==> config.mk <==
export PLATFORM = ihp-sg13g2
export DESIGN_NAME = instruction_fetch
export DESIGN_NICKNAME = d
export VERILOG_FILES = /design/src/rtl/instruction_fetch.sv
export SDC_FILE = /design/constraint.sdc
export NUM_CORES = 1
export LEC_CHECK = 0
export BUFFER_PORTS_ARGS = -buffer_cell sg13g2_buf_4
export CORE_UTILIZATION = 45
export CTS_CLUSTER_DIAMETER = 80
export DETAILED_ROUTE_END_ITERATION = 16
export PLACE_DENSITY = 0.7
export SLEW_MARGIN = 15
export SYNTH_ARGS = -nofsm -noshare
export SYNTH_HDL_FRONTEND = slang
export SYNTH_SLANG_ARGS = --single-unit
==> constraint.sdc <==
create_clock -name clk -period 2 [get_ports clk]
set_clock_uncertainty 0.1 [all_clocks]
set_input_delay 0.6 -clock clk [delete_from_list [all_inputs] [get_ports clk]]
set_output_delay 0.6 -clock clk [all_outputs]
set_load 0.1 [all_outputs]
==> src/rtl/instruction_fetch.sv <==
// -----------------------------------------------------------------------------
// instruction_fetch
//   IF stage of the 5-stage MIPS32 pipeline. Owns the PC, drives the word
//   address into the combinational instruction memory and captures the
//   returned word into the IF/ID register. Handles stalls, EX redirects,
//   halt and a fetch counter.
//
//   Optional feature macro: FETCH_ALIGN_CHECK_EN
//     defined   : a redirect to a non-word-aligned target enters the terminal
//                 FAULT state and records the target in fault_pc.
//     undefined : redirect_pc[1:0] is forced to 2'b00; fetch_fault/fault_pc
//                 are tied to 0.
//
// Ports
//   clk, rst_n       clock, asynchronous active-low reset
//   imem_addr        current PC (registered, no input-to-output path)
//   imem_instr       instruction returned for imem_addr
//   stall            hold PC and IF/ID
//   redirect_valid   taken branch/jump from EX, target on redirect_pc
//   halt_req         stop fetching (terminal until reset)
//   if_id_instr/pc/pc4/valid   IF/ID pipeline register
//   halted           FSM in HALTED or FAULT
//   fetch_fault      sticky misaligned-redirect flag
//   fault_pc         offending redirect target
//   fetch_count      instructions captured with valid=1 (wraps at 2^32)
// -----------------------------------------------------------------------------
module instruction_fetch #(
    parameter int                ADDR_W   = 32,
    parameter logic [ADDR_W-1:0] RESET_PC = '0
) (
    input  logic              clk,
    input  logic              rst_n,
    output logic [ADDR_W-1:0] imem_addr,
    input  logic [31:0]       imem_instr,
    input  logic              stall,
    input  logic              redirect_valid,
    input  logic [ADDR_W-1:0] redirect_pc,
    input  logic              halt_req,
    output logic [31:0]       if_id_instr,
    output logic [ADDR_W-1:0] if_id_pc,
    output logic [ADDR_W-1:0] if_id_pc4,
    output logic              if_id_valid,
    output logic              halted,
    output logic              fetch_fault,
    output logic [ADDR_W-1:0] fault_pc,
    output logic [31:0]       fetch_count
);

    localparam logic [ADDR_W-1:0] PC_STEP = ADDR_W'(4);
    localparam logic [ADDR_W-1:0] ALIGN_M = ~ADDR_W'(3);

`ifdef FETCH_ALIGN_CHECK_EN
    typedef enum logic [1:0] {RUN, HALTED, FAULT} state_t;
`else
    typedef enum logic [0:0] {RUN, HALTED} state_t;
`endif

    state_t            state, state_nxt;
    logic [ADDR_W-1:0] pc, pc_nxt;
    logic              capture;     // load IF/ID from memory this edge
    logic              squash;      // clear if_id_valid this edge
    logic              fault_set;

    // Next-state and control decode. Priority in RUN:
    // redirect > halt > stall > sequential fetch.
    always_comb begin
        state_nxt = state;
        pc_nxt    = pc;
        capture   = 1'b0;
        squash    = 1'b0;
        fault_set = 1'b0;
        case (state)
            RUN: begin
                if (redirect_valid) begin
                    squash = 1'b1;
`ifdef FETCH_ALIGN_CHECK_EN
                    if (redirect_pc[1:0] != 2'b00) begin
                        state_nxt = FAULT;
                        fault_set = 1'b1;
                    end else begin
                        pc_nxt = redirect_pc;
                    end
`else
                    pc_nxt = redirect_pc & ALIGN_M;
`endif
                end else if (halt_req) begin
                    state_nxt = HALTED;
                    squash    = 1'b1;
                end else if (!stall) begin
                    capture = 1'b1;
                    pc_nxt  = pc + PC_STEP;
                end
            end
            default: begin
                // HALTED / FAULT: terminal, all requests ignored.
                squash = 1'b1;
            end
        endcase
    end

    always_ff @(posedge clk or negedge rst_n) begin
        if (!rst_n) state <= RUN;
        else        state <= state_nxt;
    end

    always_ff @(posedge clk or negedge rst_n) begin
        if (!rst_n) begin
            pc          <= RESET_PC;
            if_id_instr <= '0;
            if_id_pc    <= '0;
            if_id_pc4   <= '0;
            if_id_valid <= 1'b0;
            fetch_count <= '0;
        end else begin
            pc <= pc_nxt;
            if (squash) begin
                if_id_valid <= 1'b0;
            end else if (capture) begin
                if_id_instr <= imem_instr;
                if_id_pc    <= pc;
                if_id_pc4   <= pc + PC_STEP;
                if_id_valid <= 1'b1;
                fetch_count <= fetch_count + 32'd1;
            end
        end
    end

`ifdef FETCH_ALIGN_CHECK_EN
    always_ff @(posedge clk or negedge rst_n) begin
        if (!rst_n) begin
            fetch_fault <= 1'b0;
            fault_pc    <= '0;
        end else if (fault_set) begin
            fetch_fault <= 1'b1;
            fault_pc    <= redirect_pc;
        end
    end
`else
    assign fetch_fault = 1'b0;
    assign fault_pc    = '0;
`endif

    assign imem_addr = pc;
    assign halted    = (state != RUN);

endmodule

# Word-level counts from Yosys, hierarchy flattened
# Cells that the tools add are included.
totals:
  ff_bits: 162
  in_bits: 69
classes:
  add_sub_neg: 2
  eq_ne: 2
  mux: 14
  bitwise_logic: 2
  reduce_logical: 3
op_table:
  columns: ["operator", "n"]
  rows:
  - ["2-to-1 mux 32 bit", 3]
  - ["adder 32 x 1 -> 32 bit (second input constant)", 1]
  - ["adder 32 x 3 -> 32 bit (second input constant)", 1]
  - ["2-to-1 mux 1 bit", 11]
  - ["AND reduction 3 bit", 1]
  - ["!= test 2 x 1 -> 1 bit (second input constant)", 1]
  - ["!= test 2 bit (second input constant)", 1]
  - ["inverter 1 bit", 2]
  - ["AND reduction 2 bit", 1]
  - ["nonzero test 2 bit", 1]

# Logic depth before layout (Yosys ltp)
# Gate-level depths: netlist of the first run.
depth:
  depth_word: 6
  ltp_mapped: 9
  depth_no_buf: 5

# Least setup slack after synthesis of the first run
# Ideal clock, no wire load.
synth_path:
  kind: "input port to flip-flop"
  from: "in halt_req"
  to: "reg fetch_count[31]"
  setup_ns: 0.137
  arrival_time_ns: 1.575
  required_ns: 1.763
  path_slack_ns: 0.187
  cell_stages: 7
  n_path_buf: 2
  path_cell_list: "buf_4 nor4_2 buf_4 nand4_1 nor4_2 nand4_1 xnor2_1"
synth_via:
  elab_chain_cells: 5
  word_cells_on_any_way: 8
synth_lines:
  columns: ["item", "line_no", "source"]
  rows:
  - ["from (decl)", "38", "input logic halt_req,"]
  - ["2-to-1 mux 1 bit", "86", "end else if (halt_req) begin"]
  - ["2-to-1 mux 1 bit", "74", "if (redirect_valid) begin"]
  - ["2-to-1 mux 1 bit", "72", "case (state)"]
  - ["inverter 1 bit (no source line)", null, null]
  - ["AND reduction 2 bit (no source line) (*)", null, null]
  - ["to (signal assigned)", "123", "fetch_count <= fetch_count + 32'd1;"]
  - ["to (decl)", "46", "output logic [31:0] fetch_count"]
# Mark *: on every way between the ends. The rest lies on a longest branch, timed or not.
# A chain may end at the register's enable or synchronous reset.

# Final worst setup path of the first run
layout_path:
  from: "reg state, in the netlist halted"
  to: "out halted"
layout_rtl:
  columns: ["item", "line_no", "source"]
  rows:
  - ["from (decl)", "58", "state_t state, state_nxt;"]
  - ["from (signal assigned)", "103", "else state <= state_nxt;"]
  - ["to (decl)", "43", "output logic halted,"]
# No word-level cell between the ends.

==> results.sh, run 1 <==
export IMPL_p_leak_nw=839
export IMPL_cts_root_buffer="buf_8"
export IMPL_cts_tree="built"
export IMPL_synthMuxAreaShare=0.0755
export IMPL_rows=45
export IMPL_required_ps=1300
export IMPL_netlist_area_um2=13700
export IMPL_drt_initial_drc_count=307
export IMPL_cts_max_path_buffers=3
export IMPL_place_gp_congestion=0.563
export IMPL_yosysUniqueCellTypes=34
export IMPL_die_y_um=209
export IMPL_grt_max_degree=17
export IMPL_cts_made_buffers=49
export IMPL_worst_pin_slew_ps=423
export IMPL_io_pins=264
export IMPL_crit_type="flip-flop to output pin"
export IMPL_wirelength_mm=32.3
export IMPL_start_util=0.463
export IMPL_crit_fanout=6
export IMPL_seq_area_frac_synth=0.558
export IMPL_dpl_cell_area_um2=17200
export IMPL_grt_pass1_vias=6446
export IMPL_synth_avg_cell_area_um2=18.9
export IMPL_p_comb_frac=0.208
export IMPL_syn_inst=726
export IMPL_grt_setup_unrepaired="no"
export IMPL_layout_common_cells="223 x buf_4, 156 x dfrbpq_1, 87 x buf_1"
export IMPL_p_int_mw=7.56
export IMPL_area_growth_syn_to_layout_pct=36.8
export IMPL_startpoint_type="flip-flop"
export IMPL_ant_nets=0
export IMPL_worst_setup_path_end_kind="output pin"
export IMPL_finalNetCount=1116
export IMPL_setup_viol=0
export IMPL_ir_worst_vdd_uv=6700
export IMPL_status="finished, violations left"
export IMPL_antenna_found_initial=0
export IMPL_slew_headroom=0.831
export IMPL_seqPwrFrac=0.461
export IMPL_hold_violations=0
export IMPL_clkPwrFrac=0.330
export IMPL_cts_repair_resized=0
export IMPL_synth_comb_area_leader="simple AND/OR/NAND/NOR gates"
export IMPL_ys_warn_count=1
export IMPL_coreArea_um2=29600
export IMPL_die_area_um2=43900
export IMPL_maxSlewViolCount=0
export IMPL_clkLatencyLatePin_ps=370
export IMPL_drive_gt1_frac=0.290
export IMPL_p_per_area_nw_per_um2=554
export IMPL_portBuffers=222
export IMPL_wl_per_cell_um=30.8
export IMPL_drc=0
export IMPL_hp_class="flip-flop to flip-flop"
export IMPL_violations="max-fanout violations"
export IMPL_synth_compound_area_frac=0.0654
export IMPL_grt_usage=0.0975
export IMPL_layout_commonest_cell="buf_4"
export IMPL_synth_seq_cells=156
export IMPL_overflow=0
export IMPL_drv_cap=0
export IMPL_antenna_cells=0
export IMPL_dp_hpwl_mm=25.7
export IMPL_yosys_area_share_simple=0.172
export IMPL_clk_pin_slew_ps=30
export IMPL_nWellTaps=0
export IMPL_cts_sinks=156
export IMPL_design_area_um2=18700
export IMPL_p_sw_mw=2.81
export IMPL_max_freq_mhz=589
export IMPL_grt_pass1_wl_mm=48.4
export IMPL_vias_per_cell=5.87
export IMPL_tns_ps=0
export IMPL_min_period_over_period=0.849
export IMPL_first_pass_iters=4
export IMPL_synth_xor_area_share=0.0625
export IMPL_fp_dieW_um=209
export IMPL_period_minus_slack_ps=1700
export IMPL_ctsHoldBuffers=0
export IMPL_cp_arrival_ps=1000
export IMPL_synth_main_ff_cell="dfrbpq_1"
export IMPL_swShare=0.271
export IMPL_cts_setup_buffers=0
export IMPL_num_vias=6157
export IMPL_cts_htree_levels=5
export IMPL_drv_fanout=1
## sequential cells by signal, summed over array words and instances, names as in the netlist
signal       count
imem_addr       30
if_id_pc4       30
fetch_count     32
if_id_valid      1
if_id_instr     32
halted           1
if_id_pc        30
## Yosys cell counts, drive strengths merged, types with 12 or more instances
cell    instances  area share
a21oi          15      0.0099
and2           12      0.0079
buf            97       0.062
dfrbpq        156        0.56
inv            12      0.0048
mux2           57       0.075
nand2          75       0.040
nand3          37       0.025
nand4          23       0.018
nor2           30       0.016
nor3           25       0.020
o21ai          58       0.038
xnor2          39       0.041
xor2           20       0.021
## per-layer routing
metal / wire length (um) / track usage / share of wire / vias to the layer above
Metal2: 15900 / 0.234 / 0.49 / 2838
Metal3: 15300 / 0.163 / 0.47 / 132
Metal5: 0 / 0 / 0 / -
Metal1: - / - / - / 3187
Metal4: 1110 / 0 / 0.034 / 0
## power groups by stage
stage | logic [mW] | clock network (mW) | registers, mW
after floorplan | 0.500 | 0 | 5.86
after global placement | 2.16 | 0 | 4.81
after detailed placement | 2.17 | 0 | 4.82
after CTS | 2.17 | 3.46 | 4.79
after global routing | 2.25 | 3.61 | 4.81
final | 2.16 | 3.42 | 4.79
## through the flow
step | setup slack [ps] | hold WS, ps | utilization | instances | power (mW)
global placement | 109 | 175 | 0.582 | 996 | 6.97
detailed placement | 95.5 | 175 | 0.582 | 996 | 6.98
CTS | 275 | 184 | 0.634 | 1049 | 10.4
global route | 190 | 194 | 0.634 | 1049 | 10.7
floorplan | 187 | 435 | - | 764 | 6.36
finish | 303 | 184 | 0.634 | 1049 | 10.4
## final timing paths
path                                   end  cells after the start  slack [ps]          start
max                                 halted                      2         300         halted
min                          if_id_pc4[18]                      2         180  if_id_pc4[18]
max reg2reg                  imem_addr[28]                      5         320  imem_addr[16]
min reg2reg                  if_id_pc4[18]                      2         180  if_id_pc4[18]
max in group asynchronous  if_id_instr[18]                      4         840          rst_n
min in group asynchronous     if_id_pc[20]                      1         360          rst_n
## logic make-up (layout without fill, tap and decap cells)
kind of cell	after synthesis	in the layout
XOR/XNOR	59	59
AND/OR/NAND/NOR	252	252
other	1	39
buffers and inverters	109	394
multiplexers	57	57
AO/OA/AOI/OAI	92	92
flip-flops	156	156
## area by class of cell
cell class	instances	area, um2
inverters	12	65.3
tie cells	39	283
flip-flops and latches	156	7640
clock buffers	49	1500
repair buffers	329	4080
clock inverters	4	21.8
fillers	1429	10800
multi-input cells	460	5140
## worst max-delay path, cell delays in order (launching register included)
cell      delay (ps)
dfrbpq_1         220
buf_1            190
buf_4            220
No activity file was read; power rests on OpenSTA's default activity.
==> run 2, diff against run 1 <==
PLACE_DENSITY = 0.73   (was 0.7)
clock period = 1.52 ns   (was 2 ns; I/O delays follow)
==> run 2 against run 1 <==
  * The flow still finishes with violations (max-fanout violations)
  * First-iteration DRC count decreased by 3.9%
  * Critical path depth did not move
  * Sequential cell count is the same
  * Cell count is 4.5% higher
  * Design area up 3.7%
  * Critical path type unchanged
  * Sequential power grew 31%
  * Highest routed layer unchanged
  * Global-route usage rose by 0.20 points
==> results.sh, run 2 (synthesis results as in run 1) <==
export IMPL_biggestRegsByFlops="fetch_count: 32 flops, if_id_instr: 32 flops"
export IMPL_nWellTaps=0
export IMPL_drt_metal2_wl_mm=16.6
export IMPL_violations="max-fanout violations"
export IMPL_route_metal4_wl_um=880
export IMPL_highest_layer="Metal4"
export IMPL_worst_pin_slew_ps=247
export IMPL_p_int_mw=10.1
export IMPL_p_leak_nw=808
export IMPL_period_minus_slack_ps=1470
export IMPL_swShare=0.271
export IMPL_min_period_over_period=0.966
export IMPL_p_per_area_nw_per_um2=711
export IMPL_grt_setup_unrepaired="yes"
export IMPL_cp_arrival_ps=910
export IMPL_grt_pass1_vias=6643
export IMPL_crit_path_max_incr_delay_ps=210
export IMPL_portBuffers=222
export IMPL_hold_violations=0
export IMPL_setup_viol=0
export IMPL_fill_cells=1397
export IMPL_dpl_cell_area_um2=17700
export IMPL_drt_initial_drc_count=295
export IMPL_drv_cap=0
export IMPL_drc=0
export IMPL_hold_ws_ps=177
export IMPL_first_pass_iters=4
export IMPL_grt_usage=0.0994
export IMPL_overflow=0
export IMPL_clkLatencyLatePin_ps=370
export IMPL_wl_metal3_mm=15.8
export IMPL_cts_max_path_buffers=3
export IMPL_drive_gt1_frac=0.334
export IMPL_ctsHoldBuffers=0
export IMPL_drv_fanout=1
export IMPL_slew_headroom=0.901
export IMPL_status="finished, violations left"
export IMPL_clkPwrFrac=0.330
export IMPL_cts_tree="built"
export IMPL_antenna_cells=0
export IMPL_design_area_um2=19400
export IMPL_finish_utilization=0.658
export IMPL_p_comb_frac=0.215
export IMPL_dp_hpwl_mm=26.3
export IMPL_place_gp_congestion=0.572
export IMPL_cp_buffers_inverters=2
export IMPL_hp_class="primary input to flip-flop"
export IMPL_die_y_um=209
export IMPL_start_util=0.463
export IMPL_wirelength_mm=33.3
export IMPL_layout_common_cells="221 x buf_4, 126 x dfrbpq_1, 104 x buf_1"
export IMPL_cpMaxStageDelayCell="buf_4"
export IMPL_maxSlewViolCount=0
export IMPL_cts_root_buffer="buf_8"
export IMPL_fin_cells=1096
export IMPL_vias_per_cell=5.77
export IMPL_layout_commonest_cell="buf_4"
export IMPL_worst_setup_path_end_kind="output pin"
export IMPL_io_pins=264
export IMPL_placedCellCount=1033
export IMPL_cts_sinks=156
export IMPL_grt_pass1_wl_mm=49.5
export IMPL_coreArea_um2=29600
export IMPL_reg2reg_slack_ps=70
export IMPL_p_sw_mw=3.75
export IMPL_max_freq_mhz=681
export IMPL_ant_nets=0
export IMPL_crit_type="flip-flop to output pin"
export IMPL_worstPathCellList="buf_1 > buf_4"
export IMPL_crit_fanout=5
export IMPL_startpoint_type="flip-flop"
export IMPL_cpLargestDelayFamily="buffers and inverters"
export IMPL_cts_htree_levels=5
export IMPL_clk_pin_slew_ps=30
export IMPL_cts_made_buffers=49
export IMPL_ir_worst_vdd_uv=8220
export IMPL_required_ps=960
export IMPL_rows=45
export IMPL_seqPwrFrac=0.455
export IMPL_fp_dieW_um=209
export IMPL_num_vias=6325
export IMPL_die_area_um2=43900
export IMPL_area_growth_syn_to_layout_pct=41.9
export IMPL_grt_max_degree=17
export IMPL_wl_per_cell_um=30.3
export IMPL_finalNetCount=1158
export IMPL_antenna_found_initial=0
run 2: cell types whose count changed in the layout (fill, tap and decap cells not counted), sizes merged:
cell	previous run	this run
buf	378	425
run 2: area by class of cell:
class                      instances  area, um2  share of cell area
clock inverter                     4       21.8             0.00112
inverter                          12       65.3             0.00336
timing repair buffer             371       4680               0.241
tie                               39        283              0.0146
clock buffer                      54       1540              0.0793
multi-input combinational        460       5150               0.265
sequential                       156       7700               0.396
run 2: through the flow:
step	setup TNS (ps)	worst slack (ps)	total power, mW
final	0	51.0	13.8
after global routing	-0.249	-0.249	14.2
after CTS	0	0.968	13.8
after detailed placement	-14200	-232	9.23
after global placement	-12820	-209	9.21
after floorplan	-1170	-141	8.41
run 2: worst paths after layout:
kind | start | to | cells after the start
max | imem_addr[8] | imem_addr[8] | 2
min reg2reg | fetch_count[31] | fetch_count[31] | 1
max reg2reg | imem_addr[8] | imem_addr[31] | 7
min in group asynchronous | rst_n | if_id_pc4[7] | 2
max in group asynchronous | rst_n | fetch_count[3] | 3
min | imem_instr[16] | if_id_instr[16] | 2
run 2: repair_timing:
action,in CTS,in global routing
resized for setup,5,17
hold endpoints to repair,0,0
pin swaps,1,5
endpoints found under the setup margin,7,24
setup buffers,2,3
run 2: routing by layer:
layer	up-vias	global-route usage
Metal5	-	0
Metal4	0	0.000200
Metal3	117	0.170
Metal2	2915	0.234
Metal1	3293	-
run 2: worst register-to-register path: stages, from the launching register on:
cell and delay, ps:
dfrbpq_2 190, nand4_1 120, buf_1 140, or3_2 260, buf_1 130, nor3_2 140
nand4_1 170, nand4_1 90
run 2: power by group through the flow:
| stage | logic (mW) | clock network [mW] | registers (mW) |
|---|---|---|---|
| detailed placement | 2.91 | 0 | 6.32 |
| global placement | 2.90 | 0 | 6.31 |
| global route | 3.09 | 4.78 | 6.32 |
| floorplan | 0.673 | 0 | 7.74 |
| finish | 2.98 | 4.57 | 6.28 |
| CTS | 2.95 | 4.61 | 6.29 |
==> run 3, diff against run 2 <==
CORE_UTILIZATION = 47   (was 45)
PLACE_DENSITY = 0.76   (was 0.73)
==> run 3 against run 2 <==
  * Power about the same
  * Global-route usage up 0.45 points
  * Largest power group unchanged
  * Register-to-register slack lost 40 ps
  * Clock-buffer cell count grew 1
  * Core utilization is 2.9 points higher
  * Design area increased by 0.15%
  * Critical path depth rose by 4
  * Sequential cell count did not move
  * The run still ends with max-fanout violations unresolved
  * First-iteration DRC count grew 16%
  * Sequential share of layout area about the same
  * Non-clock buffer count is 2 lower
  * Hold slack barely moved
==> results.sh, run 3 (synthesis results as in run 1) <==
export IMPL_wl_metal3_mm=15.7
export IMPL_layout_common_cells="218 x buf_4, 122 x dfrbpq_1, 101 x buf_1"
export IMPL_slew_headroom=0.894
export IMPL_p_leak_nw=749
export IMPL_design_area_um2=19500
export IMPL_timing_rr_start="fetch_count[13]"
export IMPL_p_total_mw=13.8
export IMPL_grt_usage=0.104
export IMPL_cts_tree="built"
export IMPL_place_gp_congestion=0.547
export IMPL_wirelength_mm=33.5
export IMPL_start_util=0.483
export IMPL_tns_ps=0
export IMPL_crit_fanout=6
export IMPL_drv_cap=0
export IMPL_grt_setup_unrepaired="yes"
export IMPL_dp_hpwl_mm=25.7
export IMPL_finalNetCount=1156
export IMPL_first_pass_iters=4
export IMPL_num_vias=6395
export IMPL_clkLatencyLatePin_ps=370
export IMPL_drc=0
export IMPL_layout_commonest_cell="buf_4"
export IMPL_period_minus_slack_ps=1490
export IMPL_cts_htree_levels=5
export IMPL_setup_viol=0
export IMPL_max_freq_mhz=670
export IMPL_crit_type="flip-flop to flip-flop"
export IMPL_p_int_mw=10.1
export IMPL_nWellTaps=0
export IMPL_cts_root_buffer="buf_8"
export IMPL_whs_path_depth=2
export IMPL_violations="max-fanout violations"
export IMPL_required_ps=1670
export IMPL_fin_cells=1095
export IMPL_area_growth_syn_to_layout_pct=42.1
export IMPL_p_comb_frac=0.212
export IMPL_ant_nets=0
export IMPL_drv_fanout=1
export IMPL_swShare=0.271
export IMPL_die_area_um2=42300
export IMPL_coreArea_um2=28300
export IMPL_vias_per_cell=5.84
export IMPL_overflow=0
export IMPL_cts_sinks=156
export IMPL_maxSlewViolCount=0
export IMPL_r2r_end="fetch_count[31]"
export IMPL_antenna_found_initial=0
export IMPL_drive_gt1_frac=0.341
export IMPL_min_period_over_period=0.982
export IMPL_grt_pass1_vias=6629
export IMPL_hp_class="primary input to flip-flop"
export IMPL_grt_pass1_wl_mm=49.3
export IMPL_placedCellCount=1029
export IMPL_startpoint_type="flip-flop"
export IMPL_status="finished, violations left"
export IMPL_drt_initial_drc_count=341
export IMPL_cts_max_path_buffers=3
export IMPL_route_metal4_wl_um=851
export IMPL_clk_pin_slew_ps=30
export IMPL_grt_max_degree=17
export IMPL_p_sw_mw=3.75
export IMPL_io_pins=264
export IMPL_seqPwrFrac=0.457
export IMPL_antenna_cells=0
export IMPL_worst_pin_slew_ps=266
export IMPL_reg2reg_slack_ps=30
export IMPL_ir_worst_vdd_uv=26000
export IMPL_fill_cells=1228
export IMPL_hold_end="if_id_instr[19]"
export IMPL_dpl_cell_area_um2=17700
export IMPL_biggestRegsByFlops="fetch_count: 32 flops, if_id_instr: 32 flops"
export IMPL_fp_dieW_um=206
export IMPL_portBuffers=222
export IMPL_min_from="imem_instr[19]"
export IMPL_worst_setup_path_end_kind="flip-flop"
export IMPL_reg2reg_depth=6
export IMPL_cp_arrival_ps=1640
export IMPL_drt_metal2_wl_mm=17.0
export IMPL_p_per_area_nw_per_um2=710
export IMPL_cts_made_buffers=49
export IMPL_die_y_um=206
export IMPL_hold_violations=0
export IMPL_clkPwrFrac=0.331
export IMPL_rows=44
export IMPL_wl_per_cell_um=30.6
export IMPL_ctsHoldBuffers=0
==> run 3: critical path: stages (launching register included) <==
cell	delay, ps
dfrbpq_2	220
and4_1	200
nand4_1	180
buf_4	130
nor4_2	210
nand4_1	190
xnor2_1	140
==> run 3: final cells by class <==
| type | count | area (um2) | area share |
|---|---|---|---|
| Sequential cell | 156 | 7700 | 0.396 |
| Multi-Input combinational cell | 460 | 5150 | 0.264 |
| Timing Repair Buffer | 369 | 4700 | 0.241 |
| Clock buffer | 55 | 1550 | 0.0795 |
| Tie cell | 39 | 283 | 0.0145 |
| Inverter | 12 | 65.3 | 0.00336 |
| Clock inverter | 4 | 21.8 | 0.00112 |
==> run 3: how the worst max path moves through the flow <==
| stage | startpoint | to | slack [ps] |
|---|---|---|---|
| 5_1_grt | fetch_count[13] | fetch_count[31] | -40 |
| 4_1_cts | imem_addr[21] | imem_addr[21] | 10 |
| 6_report | fetch_count[13] | fetch_count[31] | 30 |
| 2_1_floorplan | redirect_valid | fetch_count[31] | -140 |
| 3_3_place_gp | redirect_valid | fetch_count[28] | -220 |
| 3_5_place_dp | redirect_valid | fetch_count[28] | -230 |
==> run 3: timing repair <==
action	4_1_cts	5_1_grt
pin swaps	0	9
endpoints found under the setup margin	5	25
setup buffers	0	7
resized for setup	5	26
==> run 3: routing by layer <==
metal | share of wire | global-route usage | vias to the layer above
Metal5 | 0 | 0 | -
Metal4 | 0.025 | 0.000105 | 0
Metal3 | 0.47 | 0.172 | 167
Metal2 | 0.51 | 0.252 | 2951
Metal1 | - | - | 3277
==> run 3: power groups by stage <==
stage / sequential (mW) / clock [mW] / combinational, mW
after detailed placement: 6.35 / 0 / 2.88
after CTS: 6.31 / 4.60 / 2.90
after global routing: 6.35 / 4.80 / 3.04
final: 6.31 / 4.57 / 2.93
after global placement: 6.34 / 0 / 2.87
after floorplan: 7.74 / 0 / 0.673
==> run 3: through the flow <==
| stage | util | setup WS [ps] | hold slack [ps] |
|---|---|---|---|
| after floorplan | - | -141 | 327 |
| after CTS | 0.681 | 10.1 | 157 |
| after detailed placement | 0.624 | -227 | 177 |
| final | 0.687 | 27.6 | 177 |
| after global placement | 0.624 | -218 | 175 |
| after global routing | 0.687 | -36.3 | 140 |
